[config.mk]
export PLATFORM = asap7
export DESIGN_NAME = quiz3_digitales_flat
export DESIGN_NICKNAME = d
export VERILOG_FILES = /design/src/rtl/quiz3_digitales_if.sv /design/src/rtl/quiz3_digitales.sv /design/src/flat_wrapper.sv
export SDC_FILE = /design/constraint.sdc
export NUM_CORES = 1
export LEC_CHECK = 0
export ABC_AREA = 1
export ABC_CLOCK_PERIOD_IN_PS = 204
export CORE_AREA = 1 1 5.1 5.3
export CORNER = TC
export DETAILED_ROUTE_END_ITERATION = 8
export DIE_AREA = 0 0 6.1 6.3
export DONT_BUFFER_PORTS = 1
export GPL_TIMING_DRIVEN = 0
export HOLD_SLACK_MARGIN = 2.0
export SLEW_MARGIN = 20
export SYNTH_ARGS = -nofsm -noshare
export SYNTH_HDL_FRONTEND = slang
export SYNTH_SLANG_ARGS = --single-unit
export TNS_END_PERCENT = 1
[constraint.sdc]
# times in ps, capacitances in fF
create_clock -name clk -period 204 [get_ports clk]
set_input_delay 40.8 -clock clk [delete_from_list [all_inputs] [get_ports clk]]
set_output_delay 40.8 -clock clk [all_outputs]
set_load 5 [all_outputs]
[src/rtl/quiz3_digitales_if.sv]
// Push-button side bus of the enable controller: arm, count, finish inputs and the load enable.
interface quiz3_digitales_if;
  logic a;
  logic b;
  logic finished;
  logic encender;

  modport master (output a, output b, output finished, input encender);
  modport slave  (input a, input b, input finished, output encender);
endinterface

[src/rtl/quiz3_digitales.sv]
// Sequence-controlled enable: a rising edge on a arms, N_PULSES rising edges on b switch
// the load on, and finished returns to idle.
module quiz3_digitales #(
  parameter int N_PULSES = 3
) (
  input  logic             clk,
  input  logic             rst,
  quiz3_digitales_if.slave bus
);
  localparam int CW = $clog2(N_PULSES + 1);
  localparam logic [CW-1:0] LAST = CW'(N_PULSES - 1);

  localparam logic [1:0] IDLE  = 2'd0;
  localparam logic [1:0] ARMED = 2'd1;
  localparam logic [1:0] ON    = 2'd2;

  logic          a_q, b_q;
  logic          a_rise, b_rise;
  logic [1:0]    state_q, state_d;
  logic [CW-1:0] cnt_q, cnt_d;
  logic          encender_q;

  // Inputs are already synchronous; a cleared history makes a level held through reset an edge.
  assign a_rise = bus.a & ~a_q;
  assign b_rise = bus.b & ~b_q;

  always_comb begin
    state_d = state_q;
    cnt_d   = cnt_q;
    case (state_q)
      IDLE: begin
        if (a_rise) begin
          state_d = ARMED;
          cnt_d   = '0;
        end
      end
      ARMED: begin
        if (bus.finished) begin
          state_d = IDLE;
          cnt_d   = '0;
        end else if (a_rise) begin
          cnt_d = '0;
        end else if (b_rise) begin
          if (cnt_q == LAST) begin
            state_d = ON;
            cnt_d   = '0;
          end else begin
            cnt_d = cnt_q + 1'b1;
          end
        end
      end
      ON: begin
        if (bus.finished) state_d = IDLE;
      end
      default: begin
        state_d = IDLE;
        cnt_d   = '0;
      end
    endcase
  end

  always_ff @(posedge clk or negedge rst) begin
    if (!rst) begin
      a_q        <= 1'b0;
      b_q        <= 1'b0;
      state_q    <= IDLE;
      cnt_q      <= '0;
      encender_q <= 1'b0;
    end else begin
      a_q        <= bus.a;
      b_q        <= bus.b;
      state_q    <= state_d;
      cnt_q      <= cnt_d;
      encender_q <= (state_d == ON);
    end
  end

  assign bus.encender = encender_q;
endmodule

[src/flat_wrapper.sv]
// flat-port wrapper written by rule: the top's interface ports become plain ports
module quiz3_digitales_flat 
#(
  parameter int N_PULSES = 3
)
  (clk, rst, bus_a, bus_b, bus_finished, bus_encender);
  quiz3_digitales_if bus_i ();
  input  logic clk;
  input  logic rst;
  input wire logic [$bits(bus_i.a)-1:0] bus_a;
  input wire logic [$bits(bus_i.b)-1:0] bus_b;
  input wire logic [$bits(bus_i.finished)-1:0] bus_finished;
  output wire logic [$bits(bus_i.encender)-1:0] bus_encender;
  assign bus_i.a = bus_a;
  assign bus_i.b = bus_b;
  assign bus_i.finished = bus_finished;
  assign bus_encender = bus_i.encender;
  quiz3_digitales #(.N_PULSES(N_PULSES)) u_core (.clk(clk), .rst(rst), .bus(bus_i));
endmodule
==> reports/metrics.yaml, run 1 <==
worst_setup_path:
  path_buf_inv: 1
  crit_path_end_kind: "flip-flop"
  path_max_fanout: 5
  crit_type: "flip-flop to flip-flop"
  crit_cells: 5
  worstPathCellList: "BUFx3 > NAND3x2 > NOR2x2 > AO21x2 > OAI21x1"
  worstPathRequired_ps: 220
  arrival_ps: 212
  cp-start-kind: "flip-flop"
  cp_slowest_cell: "DFFASRHQNx1"
  cpLargestDelayFamily: "flip-flops"
  critical-path-max-stage-delay_ps: 54
  reg2reg_depth: 5
detailed_routing:
  wire_per_inst_um: 0.840
  drt_iter0_drc: 0
  drc_errors: 0
  vias: 302
  wirelength_um: 63
  vias_per_cell: 4.03
  firstDrtPassIters: 1
  drtAntennaViolNets: 0
yosys:
  synth-seq-area-share: 0.460
  yosysWarnings: 1
  ys_ff_latch: 6
  syn_area_sq_um: 4.94
  postSynthCellCount: 32
  ys_types: 18
  avgSynthCellArea_sq_um: 0.154
sta:
  fin_worst_skew_ps: 1.33
  slew-limit-headroom: 0.843
  hold_viol: 0
  min_period_over_period: 0.958
  worstMarginPinSlew_ps: 50.2
  setup_violations: 0
  period_needed_ps: 195
  finalSetupTns_ps: 0
  rsz0062_at_grt: "false"
  slew_violations: 0
  fmax_mhz: 5120
  fin_ws_ps: 8.53
clock_tree:
  clk_pin_slew_ps: 11
  cts-root-buf: "BUFx2"
  clk_path_buf_depth: 2
  cts_tree: "built"
  cts-htree-levels: 1
  insertion_delay_ps: 35
  cts_buffers: 3
  cts.sinks: 6
die:
  pin_count: 6
  num_rows: 15
  dieArea_sq_um: 38.4
  initial_core_util: 0.301
  die_h_um: 6.30
  dieWidth_um: 6.10
  core_sq_um: 16.4
pwr:
  irDropWorstVdd_mv: 1.28
  power.total_w: 0.0000690
  p_per_area_nw_per_um2: 10400
  p_leak_nw: 3.90
place:
  numPlacedInstances: 67
  gp_congestion: 0.459
  pre_cts_slack_ps: -10.2
  portBuffers: 0
  dp_hpwl_um: 56.1
global_route:
  grt_usage: 0.0243
  grt_pass1_wl_um: 110
  overflow: 0
  grt_start_max_net_pins: 7
  grt_pass1_vias: 308
finish:
  final_cell_count_no_fill: 75
  nets: 52
  drive_gt1_frac: 0.333
  finish.utilization: 0.404
  syn_to_final_growth_pct: 34.2
  antenna_cells: 0
  num-fill-cells: 81
worst_hold_path:
  whs_path_depth: 1
  hold_class: "input pin to flip-flop"
run_status:
  status: "finished, final reports clean"
run:
  maxCapViolations: 0
-- layout make-up --
type | instances | area (sq um) | area share
Tie cell | 6 | 0.262 | 0.0396
Sequential cell | 6 | 2.27 | 0.343
Tap cell | 30 | 0.875 | 0.132
Multi-Input combinational cell | 18 | 2.27 | 0.343
Clock buffer | 3 | 0.219 | 0.0330
Inverter | 7 | 0.350 | 0.0527
Timing Repair Buffer | 5 | 0.379 | 0.0571
-- kinds of logic (layout without fill, tap and decap cells) --
family                 count (synthesis)  count (layout)  share of synthesized area
AND/OR/NAND/NOR                       10              10                      0.277
AO/OA/AOI/OAI                          8               8                      0.183
buffers and inverters                  7              15                     0.0708
flip-flops                             6               6                      0.460
other                                  1               6                    0.00885
-- worst paths after layout --
path / start / slack, ps / endpoint
worst min register to register: u_core.cnt_q[0]$_DFFE_PN0P_ / 78 / u_core.cnt_q[0]$_DFFE_PN0P_
max in group asynchronous: rst / 175 / u_core.cnt_q[0]$_DFFE_PN0P_
worst max register to register: u_core.bus.encender$_DFF_PN0_ / 9 / u_core.cnt_q[1]$_DFFE_PN0P_
worst max-delay path: u_core.bus.encender$_DFF_PN0_ / 9 / u_core.cnt_q[1]$_DFFE_PN0P_
worst min-delay path: bus_a / 7 / u_core.a_q$_DFF_PN0_
min in group asynchronous: rst / 15 / u_core.a_q$_DFF_PN0_
-- what timing repair did --
item | CTS | global route
hold buffers | 4 | 0
setup endpoints to repair | 2 | 0
gates resized for setup | 0 | 0
setup buffers | 1 | 0
endpoints found under the hold margin | 8 | 0
-- worst reg2reg max path: stages, from the launching register on --
cell,delay [ps]
DFFASRHQNx1,54
BUFx3,27
NAND3x2,28
NOR2x2,21
AO21x2,32
OAI21x1,14
-- cell usage after synthesis (all sizes together) --
cell / instances / area (sq um)
TIEHI: 1 / 0.0437
AO21: 1 / 0.102
OAI21: 5 / 0.583
AND2: 1 / 0.0875
OR4: 1 / 0.102
NAND3: 3 / 0.612
NOR3: 1 / 0.160
NOR2: 1 / 0.146
OR3: 1 / 0.0875
OA21: 1 / 0.102
AOI21: 1 / 0.117
INV: 7 / 0.350
NAND2: 1 / 0.0875
DFFASRHQN: 6 / 2.27
AND3: 1 / 0.0875
-- power breakdown --
| part | internal (W) | leakage [nW] | switching [W] | total, W |
|---|---|---|---|---|
| Combinational | 0.00000528 | 2.74 | 0.00000979 | 0.0000151 |
| Sequential | 0.0000263 | 0.955 | 0.00000157 | 0.0000279 |
| Clock | 0.0000148 | 0.205 | 0.0000112 | 0.0000260 |
-- sequential cells by signal, summed over array words and instances (netlist names) --
name                 cells
u_core.a_q               1
u_core.b_q               1
u_core.bus.encender      1
u_core.cnt_q             2
u_core.state_q           1
-- per-stage QoR --
step	area (sq um)	hold slack (ps)
floorplan	5.16	19.6
global placement	6.04	19.7
detailed placement	6.04	19.7
CTS	6.63	7.44
global route	6.63	6.05
finish	6.63	7.39
-- metal layers --
layer / GRT usage / up-vias / wire (um)
M1: - / 123 / -
M2: 0.0466 / 159 / 26
M3: 0.0423 / 14 / 29
M4: 0.0126 / 6 / 5
M5: 0.0196 / 0 / 1
M6: 0 / 0 / 0
M7: 0 / - / 0
-- layout by cell type (no fill, tap or decap), drive strengths merged --
cell	instances
AND2	1
AND3	1
AO21	1
AOI21	1
BUF	8
DFFASRHQN	6
INV	7
NAND2	1
NAND3	3
NOR2	1
NOR3	1
OA21	1
OAI21	5
OR3	1
OR4	1
TIEHI	6
(Power assumes the default switching activity.)
==> run 2: changes to the inputs <==
--- a/config.mk
+++ b/config.mk
@@ -6,7 +6,7 @@
 export NUM_CORES = 1
 export LEC_CHECK = 0
 export ABC_AREA = 1
-export ABC_CLOCK_PERIOD_IN_PS = 204
+export ABC_CLOCK_PERIOD_IN_PS = 240
 export CORE_AREA = 1 1 5.1 5.3
 export CORNER = TC
 export DETAILED_ROUTE_END_ITERATION = 8
@@ -14,6 +14,7 @@
 export DONT_BUFFER_PORTS = 1
 export GPL_TIMING_DRIVEN = 0
 export HOLD_SLACK_MARGIN = 2.0
+export SETUP_SLACK_MARGIN = 30.0
 export SLEW_MARGIN = 20
 export SYNTH_ARGS = -nofsm -noshare
 export SYNTH_HDL_FRONTEND = slang
==> constraint.sdc (replaced) <==
# times in ps, capacitances in fF
create_clock -name clk -period 240 [get_ports clk]
set_input_delay 48 -clock clk [delete_from_list [all_inputs] [get_ports clk]]
set_output_delay 48 -clock clk [all_outputs]
set_load 5 [all_outputs]
==> run 2 against run 1 <==
Effect of this change: cell count is 1.3% lower; first-iteration DRC count stayed put; combinational power is 17% lower; routed wire length is 1.6% lower; global-route usage hardly changed; critical path depth stayed put; sequential cell count stayed put; worst setup slack better by 36 ps; critical path type unchanged.
==> reports/metrics.yaml, run 2 (synthesis gave the netlist of run 1 again) <==
detailed_routing:
  drtAntennaViolNets: 0  # unchanged
  firstDrtPassIters: 1  # unchanged
  wire_per_inst_um: 0.838  # -0.26%
  vias_per_cell: 4.03  # about the same
  drc_errors: 0  # unchanged
  wirelength_um: 62  # -1.6%
  vias: 298  # -1.3%
  drt_iter0_drc: 0  # unchanged
worst_setup_path:
  path_max_fanout: 5  # unchanged
  crit_type: "flip-flop to flip-flop"
  worstPathRequired_ps: 256  # +36 ps
  crit_path_end_kind: "flip-flop"
  arrival_ps: 212  # about the same
  cp-start-kind: "flip-flop"
pwr:
  power.total_w: 0.0000583  # -15%
  p_per_area_nw_per_um2: 8890  # -15%
  clkPwrFrac: 0.379  # +0.002
  irDropWorstVdd_mv: 1.09  # -15%
  combPwrFrac: 0.215  # -0.003
  p_leak_nw: 3.83  # -1.7%
  p_sw_w: 0.0000191  # -15%
  power.internal_w: 0.0000393  # -15%
  pwr-share-seq: 0.406  # +0.002
  switching_share: 0.327  # about the same
sta:
  fmax_mhz: 5120  # about the same
  worstMarginPinSlew_ps: 50.2  # unchanged
  rsz0062_at_grt: "false"
  slew-limit-headroom: 0.843  # unchanged
  min_period_over_period: 0.815  # -0.144
  slew_violations: 0  # unchanged
  period_needed_ps: 195  # +0.0245 ps
  fin_worst_skew_ps: 1.34  # +0.0108 ps
  setup_violations: 0  # unchanged
  fin_ws_ps: 44.5  # +36.0 ps
  finalSetupTns_ps: 0  # unchanged
  hold_viol: 0  # unchanged
finish:
  largest_reg_flops: 2  # unchanged
  num-fill-cells: 82  # +1.2%
  drive_gt1_frac: 0.318  # -0.0152
  syn_to_final_growth_pct: 32.7
  multiInputGateArea_sq_um: 2.27  # unchanged
  regArea_sq_um: 2.27  # unchanged
  top_register: "u_core.cnt_q"
  antenna_cells: 0  # unchanged
  nets: 51  # -1.9%
  final_cell_mix: "BUFx2 (6), DFFASRHQNx1 (6), TIEHIx1 (6)"
clock_tree:
  cts.sinks: 6  # unchanged
  cts-htree-levels: 1  # unchanged
  clk_pin_slew_ps: 11  # about the same
  cts_resized: 0  # unchanged
  cts_buffers: 3  # unchanged
  insertion_delay_ps: 35  # about the same
  cts_tree: "built"
  cts-root-buf: "BUFx2"
  clk_path_buf_depth: 2  # unchanged
global_route:
  grt_usage: 0.0239  # -0.000386
  overflow: 0  # unchanged
  grt_start_max_net_pins: 7  # unchanged
  grt_pass1_wl_um: 108  # -1.8%
  grt_pass1_vias: 303  # -1.6%
run_status:
  status: "finished, final reports clean"
die:
  num_rows: 15  # unchanged
  pin_count: 6  # unchanged
  dieWidth_um: 6.10  # unchanged
  core_sq_um: 16.4  # unchanged
  die_h_um: 6.30  # unchanged
  initial_core_util: 0.301  # unchanged
  dieArea_sq_um: 38.4  # unchanged
place:
  dp_hpwl_um: 56.1  # unchanged
  portBuffers: 0  # unchanged
  gp_congestion: 0.459  # unchanged
  pre_cts_slack_ps: 25.8  # +36.0 ps
worst_hold_path:
  hold_class: "input pin to async pin"
run:
  maxCapViolations: 0  # unchanged
[run 2: power by group through the flow]
| stage | registers [W] | clock network (W) | logic [W] |
|---|---|---|---|
| 5_1_grt | 0.0000238 | 0.0000232 | 0.0000133 |
| 6_report | 0.0000237 | 0.0000221 | 0.0000125 |
| 3_5_place_dp | 0.0000241 | 0 | 0.0000113 |
| 2_1_floorplan | 0.0000241 | 0 | 0.0000106 |
| 3_3_place_gp | 0.0000241 | 0 | 0.0000112 |
| 4_1_cts | 0.0000237 | 0.0000221 | 0.0000126 |
[run 2: stage by stage]
stage           util  area, sq um  cells  hold WS [ps]
2_1_floorplan      -         5.16     37          26.8
3_3_place_gp   0.368         6.04     67          26.9
3_5_place_dp   0.368         6.04     67          26.9
4_1_cts        0.400         6.56     74          6.65
5_1_grt        0.400         6.56     74          5.53
6_report       0.400         6.56     74          6.14
[run 2: metal layers]
metal,GRT usage,wire length (um)
M7,0,0
M6,0,0
M2,0.0455,25
M5,0.0196,1
M4,0.0138,6
M3,0.0407,29
[run 2: final timing paths]
check,slack [ps],startpoint,end,cells after the start
worst max-delay path,45,u_core.bus.encender$_DFF_PN0_,u_core.cnt_q[1]$_DFFE_PN0P_,5
worst min-delay path,6,rst,u_core.a_q$_DFF_PN0_,1
worst max register to register,45,u_core.bus.encender$_DFF_PN0_,u_core.cnt_q[1]$_DFFE_PN0P_,5
worst min register to register,78,u_core.cnt_q[0]$_DFFE_PN0P_,u_core.cnt_q[0]$_DFFE_PN0P_,2
max in group asynchronous,220,rst,u_core.cnt_q[0]$_DFFE_PN0P_,1
min in group clk,15,bus_a,u_core.a_q$_DFF_PN0_,1
[run 2: area by class of cell]
class / count / area share
tap: 30 / 0.133
tie: 6 / 0.0400
clock buffer: 3 / 0.0333
sequential: 6 / 0.347
timing repair buffer: 4 / 0.0467
multi-input combinational: 18 / 0.347
inverter: 7 / 0.0533
[run 2: repair_timing]
item	in CTS	in global routing
hold buffers	3	0
hold endpoints to repair	8	0
setup buffers	1	0
setup endpoints to repair	2	0
[run 2: worst max-delay path, cell delays in order (launching register included)]
cell and delay [ps]:
DFFASRHQNx1 54, BUFx3 27, NAND3x2 28, NOR2x2 20, AO21x2 31, OAI21x1 14
==> run 3: changes to the inputs <==
--- a/config.mk
+++ b/config.mk
@@ -6,7 +6,7 @@
 export NUM_CORES = 1
 export LEC_CHECK = 0
 export ABC_AREA = 1
-export ABC_CLOCK_PERIOD_IN_PS = 240
+export ABC_CLOCK_PERIOD_IN_PS = 180
 export CORE_AREA = 1 1 5.1 5.3
 export CORNER = TC
 export DETAILED_ROUTE_END_ITERATION = 8
==> constraint.sdc (replaced) <==
# times in ps, capacitances in fF
create_clock -name clk -period 180 [get_ports clk]
set_input_delay 36 -clock clk [delete_from_list [all_inputs] [get_ports clk]]
set_output_delay 36 -clock clk [all_outputs]
set_load 5 [all_outputs]
==> run 3 against run 2 <==
Effect of this change: the flow now finishes with violations (setup timing); clock skew is 0.12 ps higher; worst setup slack got worse by 47 ps; register-to-register slack lost 47 ps; via count rose by 8.7%; design area increased by 7.6%; sequential share of layout area down 2.4 points; maximum frequency rose by 7.0%; clock-buffer cell count unchanged; first-iteration DRC count unchanged; critical endpoint unchanged.
==> reports/metrics.yaml, run 3 (synthesis gave the netlist of run 1 again) <==
run_status:
  status: "finished, violations left"
  failed_checks: "setup timing"
finish:
  top_register: "u_core.cnt_q"
  num-fill-cells: 78  # -4.9%
  drive_gt1_frac: 0.429  # +0.110
  antenna_cells: 0  # unchanged
  final_cell_mix: "BUFx2 (8), DFFASRHQNx1 (6), TIEHIx1 (6)"
  largest_reg_flops: 2  # unchanged
  mostFrequentLayoutCell: "BUFx2"
  nets: 56  # +9.8%
  multiInputGateArea_sq_um: 2.27  # unchanged
  regArea_sq_um: 2.27  # unchanged
  syn_to_final_growth_pct: 42.8
  final_area_sq_um: 7.06  # +7.6%
worst_setup_path:
  arrival_ps: 199  # -13 ps
  r2r_setup_slack_ps: -3  # -47 ps
  worstPathRequired_ps: 196  # -60 ps
  path_buf_inv: 1  # unchanged
  crit_path_end_kind: "flip-flop"
  crit_type: "flip-flop to flip-flop"
  worstPathCellList: "BUFx6f > NAND3x2 > NOR2x2 > AO21x2 > OAI21x1"
  startpoint: "u_core.bus.encender$_DFF_PN0_"
  path_max_fanout: 4  # -1
  cp_slowest_cell: "DFFASRHQNx1"
  timing.rr.start: "u_core.bus.encender$_DFF_PN0_"
  cp-start-kind: "flip-flop"
  critical-path-max-stage-delay_ps: 60  # +6 ps
  cpLargestDelayFamily: "flip-flops"
die:
  core_sq_um: 16.4  # unchanged
  dieArea_sq_um: 38.4  # unchanged
  initial_core_util: 0.301  # unchanged
  num_rows: 15  # unchanged
  die_h_um: 6.30  # unchanged
  pin_count: 6  # unchanged
  dieWidth_um: 6.10  # unchanged
sta:
  slew-limit-headroom: 0.846  # +0.00295
  period_needed_ps: 183  # -12.8 ps
  worstMarginPinSlew_ps: 49.2  # -0.945 ps
  min_period_over_period: 1.01  # +0.200
  rsz0062_at_grt: "true"
  fin_ws_ps: -2.65  # -47.2 ps
  setup_violations: 2  # +2
  hold_viol: 0  # unchanged
  slew_violations: 0  # unchanged
  fin_worst_skew_ps: 1.46  # +0.116 ps
  whs_ps: 2.68  # -3.46 ps
  fmax_mhz: 5480  # +7.0%
global_route:
  grt_pass1_vias: 307  # +1.3%
  grt_pass1_wl_um: 112  # +3.7%
  grt_start_max_net_pins: 7  # unchanged
  overflow: 0  # unchanged
  grt_usage: 0.0247  # +0.000766
place:
  placed_cell_area_sq_um: 6.04  # unchanged
  portBuffers: 0  # unchanged
  gp_congestion: 0.459  # unchanged
  dp_hpwl_um: 56.2  # +0.18%
detailed_routing:
  wire_per_inst_um: 0.886  # +5.8%
  drt_iter0_drc: 0  # unchanged
  wirelength_um: 70  # +13%
  drc_errors: 0  # unchanged
  vias: 324  # +8.7%
  vias_per_cell: 4.10  # +1.8%
  firstDrtPassIters: 1  # unchanged
  drtAntennaViolNets: 0  # unchanged
clock_tree:
  clk_pin_slew_ps: 11  # about the same
  insertion_delay_ps: 35  # about the same
  clk_path_buf_depth: 2  # unchanged
  cts-root-buf: "BUFx2"
  cts-htree-levels: 1  # unchanged
  cts.sinks: 6  # unchanged
  cts_tree: "built"
  cts_buffers: 3  # unchanged
worst_hold_path:
  hold_class: "input pin to flip-flop"
  min_from: "bus_b"
pwr:
  irDropWorstVdd_mv: 1.50  # +38%
  power.total_w: 0.0000799  # +37%
  p_per_area_nw_per_um2: 11300  # +27%
  p_leak_nw: 4.78  # +25%
run:
  maxCapViolations: 0  # unchanged
==> run 3: changes by cell type in the layout (fill, tap and decap cells not counted), sizes merged <==
cell | before | now
BUF | 7 | 12
==> run 3: layer usage <==
metal | GRT usage | wire (um) | vias to the layer above
M7 | 0 | 0 | -
M6 | 0 | 0 | 0
M5 | 0.0196 | 1 | 0
M4 | 0.0126 | 6 | 6
M3 | 0.0439 | 35 | 10
M2 | 0.0465 | 27 | 175
M1 | - | - | 133
==> run 3: stage by stage <==
step / TNS [ps] / setup WS [ps] / std cells / util
final: -5.07 / -2.65 / 79 / 0.430
after global routing: -13.8 / -6.91 / 79 / 0.430
after global placement: -62.3 / -31.3 / 67 / 0.368
after CTS: -7.55 / -2.67 / 77 / 0.420
after detailed placement: -64.4 / -32.2 / 67 / 0.368
after floorplan: -41.8 / -20.9 / 37 / -
==> run 3: worst paths after layout <==
check | cells after the start | endpoint
worst max register to register | 5 | u_core.cnt_q[1]$_DFFE_PN0P_
max in group asynchronous | 2 | u_core.state_q[0]$_DFF_PN0_
min in group asynchronous | 2 | u_core.b_q$_DFF_PN0_
worst min register to register | 2 | u_core.cnt_q[0]$_DFFE_PN0P_
worst max-delay path | 5 | u_core.cnt_q[1]$_DFFE_PN0P_
worst min-delay path | 1 | u_core.b_q$_DFF_PN0_
==> run 3: repair_timing <==
| item | in CTS | in global routing |
|---|---|---|
| cloned | 0 | 0 |
| hold endpoints to repair | 8 | 1 |
| resized for setup | 1 | 1 |
| pin swaps | 5 | 1 |
| setup buffers | 3 | 1 |
| hold buffers | 4 | 1 |
| setup endpoints to repair | 5 | 5 |
==> run 3: final cells by class <==
class | instances | share of cell area
Multi-Input combinational cell | 18 | 0.322
Tap cell | 30 | 0.124
Tie cell | 6 | 0.0372
Timing Repair Buffer | 9 | 0.110
Clock buffer | 3 | 0.0310
Sequential cell | 6 | 0.322
Inverter | 7 | 0.0537
==> run 3: power by group <==
| group | internal (W) | switching (W) |
|---|---|---|
| clock network | 0.0000168 | 0.0000125 |
| logic | 0.00000750 | 0.0000115 |
| registers | 0.0000298 | 0.00000179 |
| total | 0.0000542 | 0.0000258 |
